This run uses the ASAP7 PDK with modified .lib files. The gates' delay, capacitance and power values were changed, so the results differ from those of the original ASAP7. The other PDK files (.lef, .gds, wire RC) are unchanged.

[config.mk]
export PLATFORM = asap7
export DESIGN_NAME = demux1t2_5_buf
export DESIGN_NICKNAME = d
export VERILOG_FILES = /design/src/rtl/demux1t2_5_buf_pkg.sv /design/src/rtl/demux1t2_5_buf_out_slot.sv /design/src/rtl/demux1t2_5_buf.sv
export SDC_FILE = /design/constraint.sdc
export NUM_CORES = 1
export LEC_CHECK = 0
export ABC_CLOCK_PERIOD_IN_PS = 180
export BC_NLDM_LIB_FILES = /design/modified/asap7sc7p5t_AO_RVT_FF_nldm_211120.lib /design/modified/asap7sc7p5t_INVBUF_RVT_FF_nldm_220122.lib /design/modified/asap7sc7p5t_OA_RVT_FF_nldm_211120.lib /design/modified/asap7sc7p5t_SIMPLE_RVT_FF_nldm_211120.lib /design/modified/asap7sc7p5t_SEQ_RVT_FF_nldm_220123.lib
export BUFFER_PORTS_ARGS = -buffer_cell BUFx4_ASAP7_75t_R
export CAP_MARGIN = 20
export CORE_MARGIN = 0.75
export CORE_UTILIZATION = 49
export CORNER = BC
export CTS_BUF_LIST = BUFx2_ASAP7_75t_R BUFx4_ASAP7_75t_R BUFx8_ASAP7_75t_R
export CTS_CLUSTER_DIAMETER = 50
export DETAILED_ROUTE_END_ITERATION = 8
export PLACE_DENSITY = 0.81
export SLEW_MARGIN = 20
export SYNTH_ARGS = -nofsm -noshare
export SYNTH_HDL_FRONTEND = slang
export SYNTH_HIERARCHICAL = 1
export SYNTH_MINIMUM_KEEP_SIZE = 0
export SYNTH_SLANG_ARGS = --single-unit
[constraint.sdc]
# times in ps, capacitances in fF
create_clock -name clk -period 180 [get_ports clk]
set_clock_uncertainty 10 [all_clocks]
set_input_delay 18 -clock clk [delete_from_list [all_inputs] [get_ports clk]]
set_output_delay 18 -clock clk [all_outputs]
set_load 5 [all_outputs]
[src/rtl/demux1t2_5_buf_pkg.sv]
// Shared definitions for the 1-to-2 registered 5-bit demultiplexer.
package demux_pkg;

    localparam int WIDTH_DEF = 5;
    localparam int CNT_W_DEF = 8;

    typedef enum logic {
        EMPTY = 1'b0,
        FULL  = 1'b1
    } slot_st_t;

endpackage

[src/rtl/demux1t2_5_buf_out_slot.sv]
// One-entry output register slice with valid/ready drain and a delivered-word counter.
module out_slot
    import demux_pkg::*;
#(
    parameter int WIDTH = WIDTH_DEF,
    parameter int CNT_W = CNT_W_DEF
) (
    input  logic             clk,
    input  logic             rst_n,
    input  logic             wr,
    input  logic [WIDTH-1:0] wdata,
    input  logic             rd_ready,
    output logic             valid,
    output logic [WIDTH-1:0] data,
    output logic [CNT_W-1:0] cnt,
    output logic             can_accept
);

    slot_st_t         r_state;
    slot_st_t         w_next_state;
    logic [WIDTH-1:0] r_data;
    logic [CNT_W-1:0] r_cnt;
    logic             w_drain;

    assign w_drain    = (r_state == FULL) && rd_ready;
    assign valid      = (r_state == FULL);
    assign data       = r_data;
    assign cnt        = r_cnt;
    // A full slot can still take a word in the same cycle it is drained.
    assign can_accept = (r_state == EMPTY) || rd_ready;

    always_ff @(posedge clk or negedge rst_n) begin
        if (!rst_n) begin
            r_state <= EMPTY;
        end else begin
            r_state <= w_next_state;
        end
    end

    always_comb begin
        w_next_state = r_state;
        unique case (r_state)
            EMPTY: if (wr) w_next_state = FULL;
            FULL:  if (w_drain && !wr) w_next_state = EMPTY;
            default: w_next_state = EMPTY;
        endcase
    end

    always_ff @(posedge clk or negedge rst_n) begin
        if (!rst_n) begin
            r_data <= '0;
        end else if (wr) begin
            r_data <= wdata;
        end
    end

    always_ff @(posedge clk or negedge rst_n) begin
        if (!rst_n) begin
            r_cnt <= '0;
        end else if (w_drain) begin
            r_cnt <= r_cnt + CNT_W'(1);
        end
    end

endmodule

[src/rtl/demux1t2_5_buf.sv]
// Registered 1-to-2 demultiplexer: routes each accepted word to one of two buffered outputs.
module demux1t2_5_buf
    import demux_pkg::*;
#(
    parameter int WIDTH = WIDTH_DEF,
    parameter int CNT_W = CNT_W_DEF
) (
    input  logic             clk,
    input  logic             rst_n,
    input  logic             in_valid,
    output logic             in_ready,
    input  logic [WIDTH-1:0] in_data,
    input  logic             s,
    output logic             out0_valid,
    input  logic             out0_ready,
    output logic [WIDTH-1:0] out0_data,
    output logic             out1_valid,
    input  logic             out1_ready,
    output logic [WIDTH-1:0] out1_data,
    output logic [CNT_W-1:0] cnt0,
    output logic [CNT_W-1:0] cnt1
);

    logic w_can0;
    logic w_can1;
    logic w_acc;
    logic w_wr0;
    logic w_wr1;

    // Ready depends only on the selected slot, so a stalled consumer never blocks the other.
    assign in_ready = s ? w_can1 : w_can0;
    assign w_acc    = in_valid && in_ready;
    assign w_wr0    = w_acc && !s;
    assign w_wr1    = w_acc && s;

    out_slot #(
        .WIDTH(WIDTH),
        .CNT_W(CNT_W)
    ) u_slot0 (
        .clk       (clk),
        .rst_n     (rst_n),
        .wr        (w_wr0),
        .wdata     (in_data),
        .rd_ready  (out0_ready),
        .valid     (out0_valid),
        .data      (out0_data),
        .cnt       (cnt0),
        .can_accept(w_can0)
    );

    out_slot #(
        .WIDTH(WIDTH),
        .CNT_W(CNT_W)
    ) u_slot1 (
        .clk       (clk),
        .rst_n     (rst_n),
        .wr        (w_wr1),
        .wdata     (in_data),
        .rd_ready  (out1_ready),
        .valid     (out1_valid),
        .data      (out1_data),
        .cnt       (cnt1),
        .can_accept(w_can1)
    );

endmodule
[asap7_excerpts/config.mk]
# Some lines of asap7/config.mk
# The design's config.mk overrides what is set with ?=.
export DONT_USE_CELLS          = *x1p*_ASAP7* *xp*_ASAP7*
export DONT_USE_CELLS          += SDF* ICG*
export MIN_ROUTING_LAYER       ?= M2
export MIN_CLK_ROUTING_LAYER   ?= M4
export MAX_ROUTING_LAYER       ?= M7
[asap7_excerpts/tech.lef]
# Some lines of asap7/lef/asap7_tech_1x_201209.lef
LAYER M2
  TYPE ROUTING ;
  DIRECTION HORIZONTAL ;
  WIDTH 0.018 ;
  PITCH 0.045 0.036 ;
END M2
LAYER M3
  TYPE ROUTING ;
  DIRECTION VERTICAL ;
  PITCH 0.036 ;
  WIDTH 0.018 ;
END M3
LAYER M4
  TYPE ROUTING ;
  DIRECTION HORIZONTAL ;
  PITCH 0.048 ;
  WIDTH 0.024 ;
END M4
LAYER M5
  TYPE ROUTING ;
  DIRECTION VERTICAL ;
  PITCH 0.048 ;
  WIDTH 0.024 ;
END M5
LAYER M6
  TYPE ROUTING ;
  DIRECTION HORIZONTAL ;
  PITCH 0.064 ;
  WIDTH 0.032 ;
END M6
LAYER M7
  TYPE ROUTING ;
  DIRECTION VERTICAL ;
  PITCH 0.064 ;
  WIDTH 0.032 ;
  TYPE ROUTING ;
  DIRECTION VERTICAL ;
END M7
# Some lines of asap7/lef/asap7sc7p5t_28_R_1x_220121a.lef
SITE asap7sc7p5t
  CLASS CORE ;
  SIZE 0.054 BY 0.270 ;
END asap7sc7p5t
[asap7_excerpts/setRC.tcl]
# Some lines of asap7/setRC.tcl
# Resistance in kohm and capacitance in fF, per um of wire. Final timing uses extracted values instead.
set_layer_rc -layer M2 -resistance 4.62311E-02 -capacitance 1.84542E-01
set_layer_rc -layer M3 -resistance 3.63251E-02 -capacitance 1.53955E-01
set_layer_rc -layer M4 -resistance 2.03083E-02 -capacitance 1.89434E-01
set_layer_rc -layer M5 -resistance 1.93005E-02 -capacitance 1.71593E-01
set_layer_rc -layer M6 -resistance 1.18619E-02 -capacitance 1.76146E-01
set_layer_rc -layer M7 -resistance 1.25311E-02 -capacitance 1.47030E-01
set_wire_rc -signal -resistance 3.23151E-02 -capacitance 1.73323E-01
set_wire_rc -clock -resistance 5.13971E-02 -capacitance 1.44549E-01
[asap7_excerpts/modified/cells.lib]
/* modified .lib (not the original values) */
/* An excerpt, not the whole library; the values are the modified ones that the flow read. It holds,
   for a selection of cell families, the type with the most instances after synthesis of the first
   run. It also covers part of the worst setup path after synthesis of the first run. Delay tables
   are given for some arcs of that path, cut to the rows and columns near its slews and loads.
   Further tables are examples, with their first few index points only. All files have the units and
   conditions of the first. Other cells, attributes and tables are omitted. */
/* /design/modified/asap7sc7p5t_AO_RVT_FF_nldm_211120.lib (modified) */
library (asap7sc7p5t_AO_RVT_FF_nldm_211120) {
  delay_model : table_lookup;
  capacitive_load_unit (1,ff);
  leakage_power_unit : "1pW";
  time_unit : "1ps";
  voltage_unit : "1V";
  input_threshold_pct_fall : 50;
  input_threshold_pct_rise : 50;
  nom_voltage : 0.77;
  output_threshold_pct_fall : 50;
  output_threshold_pct_rise : 50;
  slew_lower_threshold_pct_fall : 10;
  slew_lower_threshold_pct_rise : 10;
  slew_upper_threshold_pct_fall : 90;
  slew_upper_threshold_pct_rise : 90;
  lu_table_template (delay_template_7x7_x1) {
    variable_1 : input_net_transition;
    variable_2 : total_output_net_capacitance;
  }
  cell (AO21x1_ASAP7_75t_R) {
    area : 0.08748;
    leakage_power () {
      value : 106.62;
    }
    pin (Y) {
      direction : output;
      function : "(A1 * A2) + (B)";
      timing () {
        related_pin : "A1";
        timing_sense : positive_unate;
        timing_type : combinational;
        cell_rise (delay_template_7x7_x1) {
          index_1 ("5, 10");
          index_2 ("0.72, 1.44, 2.88");
          values ( \
            "9.59829, 11.369, 14.5405", \
            "10.2817, 12.0553, 15.2226" \
          );
        }
      }
    }
    pin (A1) {
      direction : input;
      capacitance : 0.638608;
    }
    pin (A2) {
      direction : input;
      capacitance : 0.653198;
    }
    pin (B) {
      direction : input;
      capacitance : 0.653497;
    }
  }
}
/* /design/modified/asap7sc7p5t_INVBUF_RVT_FF_nldm_220122.lib (modified) */
library (asap7sc7p5t_INVBUF_RVT_FF_nldm_211120) {
  lu_table_template (delay_template_7x7_x1) {
    variable_1 : input_net_transition;
    variable_2 : total_output_net_capacitance;
  }
  power_lut_template (power_template_7x7_x1) {
    variable_1 : input_transition_time;
    variable_2 : total_output_net_capacitance;
  }
  cell (BUFx2_ASAP7_75t_R) {
    area : 0.0729;
    leakage_power () {
      value : 199.181;
    }
    pin (Y) {
      direction : output;
      function : "A";
      timing () {
        related_pin : "A";
        timing_sense : positive_unate;
        timing_type : combinational;
        cell_rise (delay_template_7x7_x1) {
          index_1 ("5, 10");
          index_2 ("1.44, 2.88");
          values ( \
            "9.23976, 10.905", \
            "10.35, 12.011" \
          );
        }
      }
    }
    pin (A) {
      direction : input;
      capacitance : 0.600124;
    }
  }
  cell (INVx1_ASAP7_75t_R) {
    area : 0.04374;
    leakage_power () {
      value : 65.5586;
    }
    pin (Y) {
      direction : output;
      function : "!A";
      timing () {
        related_pin : "A";
        timing_sense : negative_unate;
        timing_type : combinational;
        cell_rise (delay_template_7x7_x1) {
          index_1 ("5, 10");
          index_2 ("0.72, 1.44");
          values ( \
            "5.5599, 7.67398", \
            "7.14212, 9.4742" \
          );
        }
      }
      internal_power () {
        related_pin : "A";
        rise_power (power_template_7x7_x1) {
          index_1 ("5, 10, 20");
          index_2 ("0.72, 1.44, 2.88");
          values ( \
            "0.143625, 0.14792, 0.151445", \
            "0.138286, 0.140871, 0.143488", \
            "0.140151, 0.141161, 0.142004" \
          );
        }
      }
    }
    pin (A) {
      direction : input;
      capacitance : 0.64953;
    }
  }
}
/* /design/modified/asap7sc7p5t_OA_RVT_FF_nldm_211120.lib (modified) */
library (asap7sc7p5t_OA_RVT_FF_nldm_211120) {
  lu_table_template (delay_template_7x7_x1) {
    variable_1 : input_net_transition;
    variable_2 : total_output_net_capacitance;
  }
  cell (OAI21x1_ASAP7_75t_R) {
    area : 0.11664;
    leakage_power () {
      value : 220.695;
    }
    pin (Y) {
      direction : output;
      function : "(!A1 * !A2) + (!B)";
      timing () {
        related_pin : "A1";
        timing_sense : negative_unate;
        timing_type : combinational;
        cell_rise (delay_template_7x7_x1) {
          index_1 ("5, 10");
          index_2 ("0.72, 1.44");
          values ( \
            "6.25176, 7.82283", \
            "7.48621, 9.03263" \
          );
        }
      }
    }
    pin (A1) {
      direction : input;
      capacitance : 1.07811;
    }
    pin (A2) {
      direction : input;
      capacitance : 0.93866;
    }
    pin (B) {
      direction : input;
      capacitance : 1.19963;
    }
  }
}
/* /design/modified/asap7sc7p5t_SIMPLE_RVT_FF_nldm_211120.lib (modified) */
library (asap7sc7p5t_SIMPLE_RVT_FF_nldm_250407) {
  lu_table_template (delay_template_7x7) {
    variable_1 : input_net_transition;
    variable_2 : total_output_net_capacitance;
  }
  power_lut_template (power_template_7x7) {
    variable_1 : input_transition_time;
    variable_2 : total_output_net_capacitance;
  }
  cell (AND2x2_ASAP7_75t_R) {
    area : 0.08748;
    cell_leakage_power : 139.826;
    leakage_power () {
      value : 139.826;
    }
    pin (Y) {
      direction : output;
      function : "(A * B)";
      timing () {
        related_pin : "A";
        timing_sense : positive_unate;
        timing_type : combinational;
        cell_rise (delay_template_7x7) {
          index_1 ("5, 10");
          index_2 ("1.44, 2.88");
          values ( \
            "11.288, 13.2209", \
            "12.0415, 13.9725" \
          );
        }
      }
    }
    pin (A) {
      direction : input;
      capacitance : 0.475043;
    }
    pin (B) {
      direction : input;
      capacitance : 0.484689;
    }
  }
  cell (NAND2x1_ASAP7_75t_R) {
    area : 0.08748;
    cell_leakage_power : 158.459;
    leakage_power () {
      value : 158.459;
    }
    pin (Y) {
      direction : output;
      function : "(!A) + (!B)";
      timing () {
        related_pin : "A";
        timing_sense : negative_unate;
        timing_type : combinational;
        cell_rise (delay_template_7x7) {
          index_1 ("5, 10");
          index_2 ("0.72, 1.44");
          values ( \
            "5.58356, 7.02518", \
            "6.76367, 8.2139" \
          );
        }
      }
    }
    pin (A) {
      direction : input;
      capacitance : 1.2732;
    }
    pin (B) {
      direction : input;
      capacitance : 1.27505;
    }
  }
  cell (NOR2x1_ASAP7_75t_R) {
    area : 0.08748;
    cell_leakage_power : 66.9744;
    leakage_power () {
      value : 66.9744;
    }
    pin (Y) {
      direction : output;
      function : "(!A * !B)";
      timing () {
        related_pin : "A";
        timing_sense : negative_unate;
        timing_type : combinational;
        cell_rise (delay_template_7x7) {
          index_1 ("5, 10");
          index_2 ("0.72, 1.44");
          values ( \
            "6.79579, 8.68784", \
            "8.01646, 9.9689" \
          );
        }
      }
    }
    pin (A) {
      direction : input;
      capacitance : 1.15481;
    }
    pin (B) {
      direction : input;
      capacitance : 1.17044;
    }
  }
  cell (OR2x2_ASAP7_75t_R) {
    area : 0.08748;
    cell_leakage_power : 184.762;
    leakage_power () {
      value : 184.762;
    }
    pin (Y) {
      direction : output;
      function : "(A) + (B)";
      timing () {
        related_pin : "B";
        timing_sense : positive_unate;
        timing_type : combinational;
        cell_fall (delay_template_7x7) {
          index_1 ("10, 20, 40");
          index_2 ("1.44, 2.88");
          values ( \
            "20.9045, 23.7974", \
            "24.479, 27.3557", \
            "29.9198, 32.9015" \
          );
        }
      }
    }
    pin (A) {
      direction : input;
      capacitance : 0.476519;
    }
    pin (B) {
      direction : input;
      capacitance : 0.474795;
    }
  }
  cell (OR3x1_ASAP7_75t_R) {
    area : 0.08748;
    pin (Y) {
      direction : output;
      function : "(A) + (B) + (C)";
      timing () {
        related_pin : "C";
        timing_sense : positive_unate;
        timing_type : combinational;
        cell_fall (delay_template_7x7) {
          index_1 ("10, 20, 40");
          index_2 ("1.44, 2.88");
          values ( \
            "27.3743, 32.399", \
            "29.3696, 34.3966", \
            "32.4794, 37.6516" \
          );
        }
      }
    }
    pin (A) {
      direction : input;
      capacitance : 0.542567;
    }
    pin (B) {
      direction : input;
      capacitance : 0.508945;
    }
    pin (C) {
      direction : input;
      capacitance : 0.536402;
    }
  }
  cell (OR5x1_ASAP7_75t_R) {
    area : 0.11664;
    pin (Y) {
      direction : output;
      function : "(A) + (B) + (C) + (D) + (E)";
      timing () {
        related_pin : "E";
        timing_sense : positive_unate;
        timing_type : combinational;
        cell_fall (delay_template_7x7) {
          index_1 ("5, 10");
          index_2 ("1.44, 2.88");
          values ( \
            "40.9264, 47.0053", \
            "41.9031, 47.9948" \
          );
        }
      }
    }
    pin (A) {
      direction : input;
      capacitance : 0.470892;
    }
    pin (B) {
      direction : input;
      capacitance : 0.433657;
    }
    pin (C) {
      direction : input;
      capacitance : 0.431993;
    }
    pin (D) {
      direction : input;
      capacitance : 0.43233;
    }
    pin (E) {
      direction : input;
      capacitance : 0.466169;
    }
  }
  cell (TIEHIx1_ASAP7_75t_R) {
    area : 0.04374;
    cell_leakage_power : 1.107;
    leakage_power () {
      value : 1.107;
    }
    pin (H) {
      direction : output;
      function : "1";
    }
  }
  cell (XNOR2x1_ASAP7_75t_R) {
    area : 0.17496;
    pin (Y) {
      direction : output;
      function : "(A * B) + (!A * !B)";
      timing () {
        related_pin : "B";
        timing_sense : non_unate;
        timing_type : combinational;
        cell_rise (delay_template_7x7) {
          index_1 ("5, 10, 20");
          index_2 ("0.72, 1.44");
          values ( \
            "8.98746, 11.3159", \
            "10.437, 12.7512", \
            "12.5792, 15.2807" \
          );
        }
      }
    }
    pin (A) {
      direction : input;
      capacitance : 1.66441;
    }
    pin (B) {
      direction : input;
      capacitance : 1.68225;
    }
  }
  cell (XNOR2x2_ASAP7_75t_R) {
    area : 0.16038;
    cell_leakage_power : 280.944;
    leakage_power () {
      value : 280.944;
    }
    pin (Y) {
      direction : output;
      function : "(A * B) + (!A * !B)";
      internal_power () {
        related_pin : "B";
        rise_power (power_template_7x7) {
          index_1 ("5, 10");
          index_2 ("1.44, 2.88, 5.76");
          values ( \
            "1.87064, 1.90016, 1.92521", \
            "1.85277, 1.88052, 1.90711" \
          );
        }
      }
    }
    pin (A) {
      direction : input;
      capacitance : 1.07142;
    }
    pin (B) {
      direction : input;
      capacitance : 1.0042;
    }
  }
}
/* /design/modified/asap7sc7p5t_SEQ_RVT_FF_nldm_220123.lib (modified) */
library (asap7sc7p5t_SEQ_RVT_FF_nldm_220123) {
  lu_table_template (delay_template_7x7) {
    variable_1 : input_net_transition;
    variable_2 : total_output_net_capacitance;
  }
  power_lut_template (passive_power_template_7x1) {
    variable_1 : input_transition_time;
  }
  cell (DFFASRHQNx1_ASAP7_75t_R) {
    area : 0.37908;
    leakage_power () {
      value : 463.331;
    }
    pin (QN) {
      direction : output;
      function : "IQN";
      timing () {
        related_pin : "CLK";
        timing_sense : non_unate;
        timing_type : rising_edge;
        cell_fall (delay_template_7x7) {
          index_1 ("5, 10, 20");
          index_2 ("1.44, 2.88");
          values ( \
            "44.0804, 50.9647", \
            "45.7559, 52.641", \
            "48.8036, 55.698" \
          );
        }
      }
    }
    pin (CLK) {
      direction : input;
      capacitance : 0.442774;
      internal_power () {
        when : "(!D * !RESETN * !SETN * !QN)";
        rise_power (passive_power_template_7x1) {
          index_1 ("5, 10");
          values ( \
            "0.44823, 0.441744" \
          );
        }
      }
    }
    pin (D) {
      direction : input;
      capacitance : 0.548618;
    }
    pin (RESETN) {
      direction : input;
      capacitance : 0.70656;
    }
    pin (SETN) {
      direction : input;
      capacitance : 1.02472;
    }
    ff (IQN,IQNN) {
      clear : "!SETN";
      clocked_on : "CLK";
      next_state : "!D";
      preset : "!RESETN";
    }
  }
}
The following results are with the modified .lib, not the original.
Word-level counts from Yosys, hierarchy flattened --
Index checks and enable logic that the tools add are counted.
Word-level totals: output and inout port bits 29, register bits after elaboration 28, input port bits 11, logic and storage cells 29
Operators by class: reductions and logical operators 12, mux-type cells 7, bitwise logic cells 2, add/subtract/negate cells 2
Operators with widths (number):
- adder 8 x 1 -> 8 bit, second input constant | 2
- logical AND 1 bit | 7
- 2-to-1 mux 1 bit | 5
- case mux 1 bit (2 select lines) | 2
- logical NOT 1 bit | 3
- logical OR 1 bit | 2
- NOT 1 bit | 2

Logic depth before layout (Yosys ltp) --
Gate-level depths: netlist of the first run.
word-level depth 9, mapped depth 5, gate-level depth less buffers 4

By module --
The synthesis of the first run kept the hierarchy.
Modules (own cells, without submodules):
- out_slot | times used 2, cells an instance 62, area an instance 9.287 um^2, seq. area each 5.307 um^2
- demux1t2_5_buf | times used 1, cells an instance 5, area an instance 0.481 um^2, seq. area each 0.000 um^2

Worst setup path before layout of the first run --
No wires, ideal clock.
path kind reg2reg, start point register u_slot0.r_cnt[3], in the netlist u_slot0/cnt[3], end point register u_slot0.r_cnt[7], in the netlist u_slot0/cnt[7], path slack -7.8 ps, required time 152.6 ps, stages on the path, launching flop included 5, path buffers 0, library setup time 17.4 ps, period minus slack after synthesis 187.8 ps, arrival 160.4 ps, path through DFFASRHQNx1 OR2x2 OR5x1 OR3x1 XNOR2x1
On the way: word-level cells in the longest chain between the ends 1
Ends and longest elaborated chain:
- start: declaration | line demux1t2_5_buf_out_slot.sv:22 | logic [CNT_W-1:0] r_cnt;
- start signal: assignment | line demux1t2_5_buf_out_slot.sv:61 | r_cnt <= r_cnt + CNT_W'(1);
- adder 8 x 1 -> 8 bit | line demux1t2_5_buf_out_slot.sv:61
Every way passes these cells. A chain may end at the register's enable or synchronous reset.

Final worst setup path of the first run --
start point register u_slot0.r_state, in the netlist u_slot0/valid, end point register u_slot0.r_cnt[7], in the netlist u_slot0/cnt[7]
On the way: word-level cells in the longest chain between the ends 1
Ends and longest elaborated chain:
- start: declaration | line demux1t2_5_buf_out_slot.sv:19 | slot_st_t r_state;
- start signal: assignment | line demux1t2_5_buf_out_slot.sv:36 | r_state <= w_next_state;
- logical AND 1 bit | line demux1t2_5_buf_out_slot.sv:25 | assign w_drain = (r_state == FULL) && rd_ready;
Every way passes these cells.

The excerpt's cells in the synthesized netlist of the first run --
Instances and area:
- INVx1 | number 32, total area 1.400 um^2
- DFFASRHQNx1 | number 28, total area 10.614 um^2
- AND2x2 | number 14, total area 1.225 um^2
- AO21x1 | number 12, total area 1.050 um^2
- XNOR2x2 | number 10, total area 1.604 um^2
- OR2x2 | number 8, total area 0.700 um^2
- OR3x1 | number 4, total area 0.350 um^2
- XNOR2x1 | number 2, total area 0.350 um^2
- OAI21x1 | number 2, total area 0.233 um^2
- OR5x1 | number 2, total area 0.233 um^2
- NAND2x1 | number 2, total area 0.175 um^2
- NOR2x1 | number 2, total area 0.175 um^2
- BUFx2 | number 2, total area 0.146 um^2
- TIEHIx1 | number 2, total area 0.087 um^2
- other types (5) | number 7, total area 0.714 um^2
- all cells | number 129, total area 19.056 um^2

Cell delays on the worst setup path before layout of the first run --
No wires, ideal clock.
Launch: path kind reg2reg, launch clock arrival 0.0 ps
Arcs:
- DFFASRHQNx1 | pins CLK to QN, edge in and out rise to fall, slew at the input 0.0 ps, fanout 3, output load 2.32 fF, arc delay 46.6 ps
- OR2x2 | pins B to Y, edge in and out fall to fall, slew at the input 26.0 ps, fanout 2, output load 0.94 fF, arc delay 25.1 ps
- OR5x1 | pins E to Y, edge in and out fall to fall, slew at the input 8.5 ps, fanout 3, output load 2.61 fF, arc delay 46.6 ps
- OR3x1 | pins C to Y, edge in and out fall to fall, slew at the input 25.1 ps, fanout 1, output load 1.68 fF, arc delay 31.0 ps
- XNOR2x1 | pins B to Y, edge in and out fall to rise, slew at the input 16.0 ps, fanout 1, output load 0.55 fF, arc delay 11.1 ps
At the end point: arrival 160.4 ps, required time 152.6 ps, path slack -7.8 ps

The following results are with the modified .lib, not the original.
==> impl_summary.md, run 1 <==
Route
In the routed design, unresolved DRC markers number 0. For this block, the initial DRC count from the detailed router was 26. The remaining antenna violation count after routing is 0.

The final layout contains routed wiring with a total length of 327 um. Summing over every cut layer, the via total after detailed routing is 1293. Using the TritonRoute via totals, the vias-per-cell ratio works out to 4.916. The detailed-route wire length per cell is roughly 1.2 um. The iteration count of the initial detailed-routing pass is 2.

Synthesis
The cell type contributing the most total cell area after synthesis is DFFASRHQNx1_ASAP7_75t_R. In the post-synthesis netlist, the biggest area contributors are DFFASRHQNx1_ASAP7_75t_R 56%, XNOR2x2_ASAP7_75t_R 8.4%, INVx1_ASAP7_75t_R 7.3%. Sequential cells were found to cover a little under three fifths of the synthesized design area. The count of state elements after synthesis is 28. By count the netlist is led by 32 x INVx1_ASAP7_75t_R, 28 x DFFASRHQNx1_ASAP7_75t_R, 14 x AND2x2_ASAP7_75t_R. During synthesis, Yosys emitted a total of 34 warnings. The most frequent cell after synthesis is INVx1_ASAP7_75t_R. The synthesized design devotes to its leading area cell type 55.70% of total area. For this run, the leading register cell type out of synthesis is DFFASRHQNx1_ASAP7_75t_R.

The total standard cell area after synthesis is between 15 and 20 um2. The mean post-synth cell area is ~0.15 um2. The post-synthesis cell type count is 19. After synthesis, the share of flip-flops with an asynchronous set or reset is 100.0%.

The cell count after synthesis came out at approximately 130.

Finish
The share of post-route cells with drive strength above 1 is 47.03%. The area growth from synthesis to layout is 45.60%. The number of diodes added for antenna fixing is 0. In the final layout, the multi-input gates occupy 6.896 um2. The sequential cell area is about 11 um2.

The final layout contains between 200 and 250 nets. Counting the fill cells in the layout gives approximately 210.

Timing
Setup repair after global routing could not meet its margin everywhere. The final-report hold violation count is 0. Across all setup checks in the final design, the least slack found is -7.145 ps. Headroom to the max-slew limit came out at roughly four fifths. At the pin with the least slew margin, the transition time is ~60 ps. For the finished layout, the period the worst path requires is ~190 ps. Setup violations remaining at the end of the flow were counted as 4. Static timing analysis puts the maximum clock frequency at roughly 5300 MHz.

The post-route worst hold slack is 0.5969 ps. In the finished design, the share of the clock period the worst path needs comes to 104.0%. The final number of max-transition violations came to 0.

CTS
The clock-pin slew of the registers on the worst-case setup and hold paths is between 20 and 25 ps. The number of sinks driven by the clock tree is 28. The later-pin clock latency in the skew report is 25 ps. Clock tree synthesis inserted a total of 3 buffers. In this run the number of H-tree levels came out at 1. TritonCTS built the clock tree. The master cell of the clock root buffer is BUFx2_ASAP7_75t_R. Counting along the longest clock path gives a buffer depth of 2.

Floorplanning
The floorplan row count is 22. The die area is 59.85 um2. In this run the count of I/O pins placed on the die edge is 40. The area of the core region is roughly 37 um2.

The x dimension of the die is ~7.7 um. The vertical die dimension is 7.736 um. For this configuration, the core starts out at a cell density of between 50% and 60%.

Power and ir drop
VDD sags by at most around 13 mV. For this design the static power due to leakage is between 30 and 40 nW. The power density relative to cell area is 48600 nW/um2.

Hold path
In this run the worst hold path is classified as primary input to asynchronous set/reset pin.

Job
The max-capacitance violation count is 0.

GRT
The maximum number of pins on one net before global-route repair is 29. For this run the aggregate overflow at the end of global routing stands at 0. Global routing used roughly 15% of the available M2 tracks. The number of global-route vias before repair came to around 1400.

The peak-usage layer in the global routing report is M3. The M4 track demand over resource in global routing is under 10%. Across every metal layer, demand over resource in global routing totals roughly 7.7%. The first global-routing pass estimated approximately 600 um of wire. The routing usage on M3 is between 15 and 20%.

Run status
The final reports fail on negative setup slack. The run finished, with violations left.

Placed design
The post-placement setup slack is -7.622 ps. The count of buffers inserted at the top-level ports is 39. The final RePlAce weighted congestion is around 0.55.

Detailed placement ended at an HPWL of between 200 and 300 um.

Critical path
The data required time of the critical path is ~180 ps. The critical path capture point type is a flop. The largest fanout on the critical path is 3.

The endpoint arrival time on the critical path is between 150 and 200 ps. For the worst flop-to-flop path, the logic depth is 4. The sort of element at the start of the critical path is a flop.

The critical path is of the flop to flop type.
-- critical path, cell delays in order, from the launching register on --
cell,delay [ps]
DFFASRHQNx1_ASAP7_75t_R,52
OR2x2_ASAP7_75t_R,25
OR5x1_ASAP7_75t_R,45
OR3x1_ASAP7_75t_R,32
XNOR2x1_ASAP7_75t_R,12
-- power by group --
| part | total (mW) | internal, mW | switching, mW |
|---|---|---|---|
| sequential | 0.498 | 0.451 | 0.0479 |
| combinational | 0.719 | 0.433 | 0.287 |
| clock | 0.130 | 0.0698 | 0.0607 |
-- cells in the final DEF, fill, tap and decap left out --
| cell | Yosys | final |
|---|---|---|
| BUFx4_ASAP7_75t_R | 0 | 38 |
| INVx1_ASAP7_75t_R | 32 | 32 |
| DFFASRHQNx1_ASAP7_75t_R | 28 | 28 |
| TIEHIx1_ASAP7_75t_R | 2 | 28 |
| AND2x2_ASAP7_75t_R | 14 | 14 |
| BUFx3_ASAP7_75t_R | 0 | 14 |
| BUFx2_ASAP7_75t_R | 2 | 12 |
| AO21x1_ASAP7_75t_R | 12 | 12 |
| XNOR2x2_ASAP7_75t_R | 10 | 10 |
| OR2x2_ASAP7_75t_R | 8 | 7 |
| OR3x1_ASAP7_75t_R | 4 | 4 |
| AND3x1_ASAP7_75t_R | 2 | 2 |
| NAND2x1_ASAP7_75t_R | 2 | 2 |
| OR2x6_ASAP7_75t_R | 0 | 2 |
| OAI21x1_ASAP7_75t_R | 2 | 2 |
| OR5x1_ASAP7_75t_R | 2 | 2 |
| XNOR2x1_ASAP7_75t_R | 2 | 2 |
| NOR2x1_ASAP7_75t_R | 2 | 2 |
| INVx2_ASAP7_75t_R | 1 | 1 |
| AND2x4_ASAP7_75t_R | 1 | 1 |
| AO21x2_ASAP7_75t_R | 1 | 1 |
| BUFx8_ASAP7_75t_R | 0 | 1 |
| BUFx4f_ASAP7_75t_R | 0 | 1 |
| OR2x4_ASAP7_75t_R | 2 | 1 |
-- metal layers --
layer | vias to the layer above | routed length (um) | share of wire (%)
M7 | - | 0 | 0
M6 | 0 | 0 | 0
M5 | 0 | 9 | 2.8
M4 | 15 | 31 | 9.5
M3 | 60 | 170 | 52
M2 | 693 | 115 | 35
M1 | 525 | - | -
-- cell families after synthesis --
kind of cell,count (synthesis),share of synthesized area (%)
compound gates,15,7.269
xor+xnor,12,10.25
buf+inv,35,8.416
flops,28,55.70
other cells,2,0.4591
simple gates,37,17.90
-- path summary, 6_finish.rpt --
kind / startpoint / to / slack (ps)
max: u_slot0/valid / u_slot0/cnt[7] / -7
min in group clk: in_data[3] / u_slot0/data[3] / 5
max reg2reg: u_slot0/valid / u_slot0/cnt[7] / -7
max in group asynchronous: rst_n / u_slot1/data[2] / 145
min: rst_n / u_slot1/cnt[7] / 0.6
min reg2reg: u_slot0/cnt[7] / u_slot0/cnt[7] / 37
-- registers in the layout, summed over array words and instances (netlist names) --
register	cells
u_slot0/data	5
u_slot1/data	5
u_slot0/valid	1
u_slot0/cnt	8
u_slot1/valid	1
u_slot1/cnt	8
-- per-stage QoR --
| stage | power (mW) | utilization (%) | cell area, um2 | std cells | setup TNS (ps) |
|---|---|---|---|---|---|
| 2_1_floorplan | 0.9112 | - | 20.19 | 155 | -10.25 |
| 3_3_place_gp | 1.194 | 70.75 | 26.10 | 245 | -4.563 |
| 3_5_place_dp | 1.200 | 70.75 | 26.10 | 245 | -13.24 |
| 4_1_cts | 1.339 | 74.07 | 27.32 | 260 | -9.062 |
| 5_1_grt | 1.385 | 75.22 | 27.75 | 263 | -35.79 |
| 6_report | 1.348 | 75.22 | 27.75 | 263 | -8.965 |
-- area by class of cell --
cell class | instances | area share, %
tap | 44 | 4.624
multi-input combinational | 64 | 24.86
tie | 28 | 4.414
inverter | 33 | 5.255
sequential | 28 | 38.26
timing repair buffer | 62 | 21.18
clock buffer | 4 | 1.419
-- timing repair --
action	4_1_cts	5_1_grt
gates resized for setup	0	3
setup endpoints to repair	4	8
pin swaps	5	5
setup buffers	2	3
hold endpoints to repair	41	0
hold buffers	9	0
Power figures use the tool's default switching activity.
==> run 2, diff against run 1 <==
- CORE_ASPECT_RATIO: unset -> 1.25
The following results are with the modified .lib, not the original.
==> impl_summary.md, run 2 (synthesis gave the netlist of run 1 again) <==
Floorplanning
The initialized floorplan defines 25 standard-cell rows. The initial standard-cell utilization of the core is 50.76%. The total I/O pin count is 40.

The die area is between 50 and 60 um2. The vertical die dimension is 8.471 um. The die is ~7.1 um wide. The floorplan step defined a core boundary enclosing 37.54 um2.

Hold path
For hold timing, the worst endpoint is u_slot1/data[0]. The startpoint identified for the worst hold timing path is in_data[0]. The hold-critical path depth is 4.

In this run the worst hold path is classified as primary input to flop.

CTS
The number of H-tree levels is 1. The number of buffers created by CTS is 3. The CTS tree is done.

No sink is reached through more buffers than the 2 on the longest clock path. The master cell of the clock root buffer is BUFx2_ASAP7_75t_R. For this design, the sink count on the clock tree is 28.

The later pin in the worst-skew pair is clocked with a latency of ~26 ps. The clock-pin slew of the registers on the worst-case setup and hold paths is between 20 and 25 ps.

Critical path
Of all nets on the critical path, the largest fanout is 3. At the worst endpoint, the required time is 184 ps. The critical path capture point type is a flop. The number of cells on the worst reg-to-reg path is 4.

The worst register-to-register path has a setup slack of -5 ps. The delay of the slowest critical-path stage is ~50 ps. The signal on the critical path passes through OR2x2 -> OR5x1 -> OR3x1 -> XNOR2x1. The endpoint of the worst-slack reg-to-reg timing path is u_slot1/cnt[7]. STA classifies the critical path startpoint as a flop. At the worst endpoint, the arrival time is between 150 and 200 ps. The worst setup path is of the flop to flop kind.

The largest individual stage delay along the critical path comes from the cell DFFASRHQNx1_ASAP7_75t_R. The startpoint identified for the worst register-to-register timing path is u_slot1/cnt[2].

Route
The post-detailed-routing wire length is between 300 and 400 um. The remaining antenna violation count after routing is 0. The detailed-route wire length per cell is 1.315 um. The final route contains 1337 vias.

After detailed routing, the number of remaining DRC violations is 0. Dividing the detail-routed via count by the number of cells gives a little under 5. The first detailed-routing pass ran for 2 iterations. For this block, the initial DRC count from the detailed router was 11.

Power and ir drop
The net switching share of the total power is between 20 and 30%. Dividing total power by cell area gives a power density of ~48000 nW/um2. The fraction of power consumed by the clock network is under 10%. In this run, flip-flops and latches consume between 30% and 40% of the power. The portion of total power attributed to combinational logic is 53.6%. The sum of internal, switching and leakage power is about 1.4 mW. The internal portion of the total power is approximately 0.96 mW. The worst-case IR drop observed on VDD is approximately 23 mV. In this run the static leakage power is between 30 and 40 nW. The switching power summed over all nets is slightly above 0.4 mW.

Finish
The share of post-route cells with drive strength above 1 is 47.98%. The number of antenna diodes in the final layout is 0. The synthesis-to-finish area growth is 49.04%. In the layout the commonest cells are 38 x BUFx4_ASAP7_75t_R, 32 x INVx1_ASAP7_75t_R, 28 x DFFASRHQNx1_ASAP7_75t_R, 28 x TIEHIx1_ASAP7_75t_R, 16 x BUFx3_ASAP7_75t_R.

With fillers left out, the area of the finished cells amounts to about 28 um2. The library cell used most frequently in the layout, excluding fill and tap cells, is BUFx4_ASAP7_75t_R. At the end of the flow, the number of nets in the layout was ~240.

The filler cells instantiated in the layout total 198. At the end of the flow the core is filled with cells to ~76%. Once layout is complete, the cells apart from fillers number between 200 and 300.

Timing
Setup repair after global routing could not meet its margin everywhere. For the pin with the worst max-slew slack, the measured transition is 59.66 ps. After layout, the minimum clock period comes to between 150 and 200 ps. The post-route worst hold slack is 4.554 ps. The final number of max-transition violations was 0. The highest attainable clock frequency is 5393 MHz. The ratio of final minimum period to clock period is 103.0%. The setup slack after layout is -5.417 ps. The final-report hold violation count came to 0. The worst slew margin relative to its limit is between 80% and 90%. Setup violations remaining at the end of the flow were counted as 7.

Placed design
The HPWL after detailed placement is around 290 um. After detailed placement, the total cell area comes to around 26 um2. The final RePlAce weighted congestion is between 0.5 and 0.6. Once placement completed, the tool counted placed cells totaling 252. In this run the tool buffered the top-level ports with 39 buffer cells.

GRT
Entering global routing, the biggest net connects 29 pins. The first global-routing pass estimated between 500 and 600 um of wire. The total overflow reported by the global router is 0. The global routing usage summed across all routing layers is 7.848%. The number of global-route vias before repair is between 1000 and 1500.

Run status
The flow ran to the end, but the final reports show violations. The checks that failed: negative setup slack.

Job
Across the run, the number of max-cap violations was 0.
run 2: cell count changes in the layout (fill, tap and decap cells not counted), sizes merged:
cell,delta
BUF,+4
run 2: timing repair:
item	CTS	global route
hold buffers	10	0
gates cloned	0	0
gates resized for setup	1	5
hold endpoints to repair	42	0
pin swaps	4	9
setup buffers	2	5
endpoints found under the setup margin	4	8
run 2: layout make-up:
type                    count  area, um2  share of cell area [%]
well taps                  50      1.458                   5.133
repair buffers             66      6.299                   22.18
multi-input cells          64      6.955                   24.49
flip-flops and latches     28      10.61                   37.37
tie cells                  28      1.225                   4.312
inverters                  33      1.458                   5.133
clock buffers               4     0.3937                   1.386
run 2: how the worst max path moves through the flow:
stage                   start  cells past startpoint        endpoint
6_report       u_slot1/cnt[2]                      4  u_slot1/cnt[7]
5_1_grt        u_slot1/cnt[2]                      4  u_slot1/cnt[7]
4_1_cts        u_slot0/cnt[3]                      4  u_slot0/cnt[7]
3_5_place_dp   u_slot0/cnt[0]                      4  u_slot0/cnt[7]
3_3_place_gp   u_slot0/cnt[0]                      4  u_slot0/cnt[7]
2_1_floorplan  u_slot0/cnt[2]                      4  u_slot0/cnt[7]
run 2: layer usage:
| metal | track usage (%) | wire [um] |
|---|---|---|
| M2 | 13.33 | 110 |
| M7 | 0 | 0 |
| M4 | 2.823 | 26 |
| M3 | 18.92 | 206 |
| M6 | 0 | 0 |
| M5 | 2.577 | 15 |
run 2: power groups by stage:
stage               Clock [mW]  Sequential [mW]  Combinational, mW
CTS                      0.134            0.500              0.713
global route             0.139            0.505              0.752
detailed placement           0            0.510              0.700
floorplan                    0            0.509              0.402
global placement             0            0.507              0.691
finish                   0.133            0.499              0.731
run 2: through the flow:
step | worst slack (ps) | setup TNS, ps
detailed placement | -7.292 | -13.48
floorplan | -5.126 | -10.25
finish | -5.417 | -16.22
global placement | -1.566 | -1.606
global route | -10.19 | -41.91
CTS | -5.995 | -16.92
run 2: critical path, delay by kind of cell, from the launching register on:
family	cells	cell delay, ps
XOR/XNOR	1	11
AND/OR/NAND/NOR	3	102
flip-flops	1	49
==> run 3, diff against run 2 <==
- ABC_CLOCK_PERIOD_IN_PS: 180 -> 220
- CORE_UTILIZATION: 49 -> 59
- PLACE_DENSITY: 0.81 -> 0.9
- SKIP_CTS_REPAIR_TIMING: unset -> 1
- clock period: 180 -> 220 ps (I/O delays scaled with it)
The following results are with the modified .lib, not the original.
==> impl_summary.md, run 3 (synthesis gave the netlist of run 1 again) <==
Finish
Leaving out fill and tap cells, the most frequent cell in the layout is BUFx4_ASAP7_75t_R. Excluding fillers, the count of instances in the completed layout stands at 247. The number of diodes added for antenna fixing is 0.

After routing the design area is roughly 26 um2. The top cell types in the final layout, fill and taps aside, are 39 x BUFx4_ASAP7_75t_R, 32 x INVx1_ASAP7_75t_R, 28 x DFFASRHQNx1_ASAP7_75t_R, 28 x TIEHIx1_ASAP7_75t_R, 14 x AND2x2_ASAP7_75t_R. In the final design database the tool counted 213 nets. Measured on the finished design, the core utilization comes to 82.89%. The filler cells instantiated in the layout total 135. The share of post-route cells with drive strength above 1 is between 40% and 50%. The synthesis-to-finish area growth is 37.11%.

Critical path
Data on the critical path arrives at its endpoint at between 150 and 200 ps. STA classifies the critical path startpoint as a flop. The setup path with the least slack is of type flop to flop. The largest fanout on the critical path is 3. STA puts the critical path data required time at 224 ps. STA classifies the critical path endpoint as a flop.

GRT
Across every metal layer, demand over resource in global routing totals 8.694%. In the global route stage, M2 resource usage came out at a little under a fifth. After global routing, the most crowded layer is M2. The number of global-route vias before repair is around 1300. The maximum number of pins on one net before global-route repair is 29. The routing usage on M3 is between 10% and 20%. Global routing used between 2 and 2.5% of the available M4 tracks.

The total overflow reported by the global router is 0. The first-pass GRT wire length is 568 um.

Route
Dividing the detail-routed via count by the number of cells gives approximately 5. The remaining antenna violation count after routing is 0. Dividing the detail-routed wire length by the instance count gives between 1 and 1.5 um. The total number of vias is 1253. The post-detailed-routing wire length is roughly 320 um. Before antenna repair, the detailed router went through 2 iterations. In the routed design, unresolved DRC markers number 0. The violation count after the first detailed-routing iteration is 19.

Power and ir drop
The reported leakage power is around 27 nW. The maximum VDD drop is 25.22 mV. The power density relative to cell area is around 40000 nW/um2.

Timing
Setup repair after global routing left no endpoint under its margin. The highest attainable clock frequency is 5098 MHz. At the pin with the least slew margin, the transition time is 63.36 ps. The final-report hold violation count is 0. The worst slew margin relative to its limit is 80.20%.

The final setup TNS is 0 ps. The ratio of final minimum period to clock period is roughly 89%. The final number of max-transition violations came to 0.

The setup violation total in the final timing report is 0. The worst path needs ~200 ps of the cycle, external delays included.

Floorplanning
The total I/O pin count is 40. The die area is about 52 um2. The x dimension of the die is ~6.6 um.

The vertical die dimension is 7.854 um. Once the floorplan was initialized, standard cells occupied 60.45% of the core. The region available for standard cell placement spans about 32 um2. The floorplan has 23 rows.

Placed design
Once detailed placement completed, the half-perimeter wirelength came to 266.4 um. Routability-driven placement finished with a final weighted congestion of approximately 0.57. The total placed cells including tap cells is approximately 240.

Once placement finished, the instance area stood at 25.37 um2. Buffers placed on the I/O ports in this run total 39.

CTS
CTS built an H-tree with a depth of 1. The later-pin clock latency in the skew report is about 26 ps. TritonCTS built the clock tree.

The maximum count of clock buffers along a single path is 2. In this run the clock root is driven by a BUFx2_ASAP7_75t_R. Clock tree synthesis found a total of 28 sinks. The number of buffers created by CTS is 3. Clock-pin slew was measured on the worst setup and hold paths at approximately 22 ps.

Job
The max-capacitance violation count is 0.

Hold path
The kind of path behind the tightest hold check is primary input to asynchronous set/reset pin.

Run status
The flow ran to the end, and the final reports show no timing, DRC or antenna violations.
-- run 3: critical path, cell delays in order (launching register included) --
cell                     delay, ps
DFFASRHQNx1_ASAP7_75t_R         55
OR2x2_ASAP7_75t_R               26
OR5x1_ASAP7_75t_R               48
OR3x1_ASAP7_75t_R               32
XNOR2x1_ASAP7_75t_R             13
-- run 3: metal layers --
metal,wire length [um],share of wire (%),vias to the layer above
M3,172,53,72
M7,0,0,-
M2,113,35,672
M1,-,-,489
M6,0,0,0
M4,23,7.1,20
M5,14,4.3,0
-- run 3: layout make-up --
class,count,area [um2],area share [%]
repair buffers,44,4.345,16.63
multi-input cells,64,6.751,25.84
flip-flops and latches,28,10.61,40.62
clock buffers,4,0.3937,1.507
well taps,46,1.341,5.134
inverters,33,1.458,5.580
tie cells,28,1.225,4.687
-- run 3: stage by stage --
stage               setup slack [ps]  total power [mW]  hold WS [ps]
global route                   19.00             1.078        0.4716
finish                         23.86             1.050        0.7991
detailed placement             26.11            0.9487         15.45
global placement               30.69            0.9413         15.58
floorplan                      32.21            0.7457        -6.425
CTS                            24.30             1.052        -19.93
-- run 3: path summary, 6_finish.rpt --
kind                       depth (start not counted)  slack, ps            from              end
max in group asynchronous                          3        180           rst_n   u_slot1/cnt[6]
setup / recovery                                   4         24  u_slot0/cnt[3]   u_slot0/cnt[7]
hold reg to reg                                    2         37  u_slot1/cnt[7]   u_slot1/cnt[7]
hold / removal                                     3        0.8           rst_n  u_slot1/data[4]
min in group clk                                   3          1      in_data[2]  u_slot0/data[2]
setup reg to reg                                   4         24  u_slot0/cnt[3]   u_slot0/cnt[7]
-- run 3: power by group --
group	internal (mW)	total [mW]	switching [mW]
registers	0.369	0.414	0.0457
clock network	0.0571	0.109	0.0521
logic	0.306	0.527	0.221
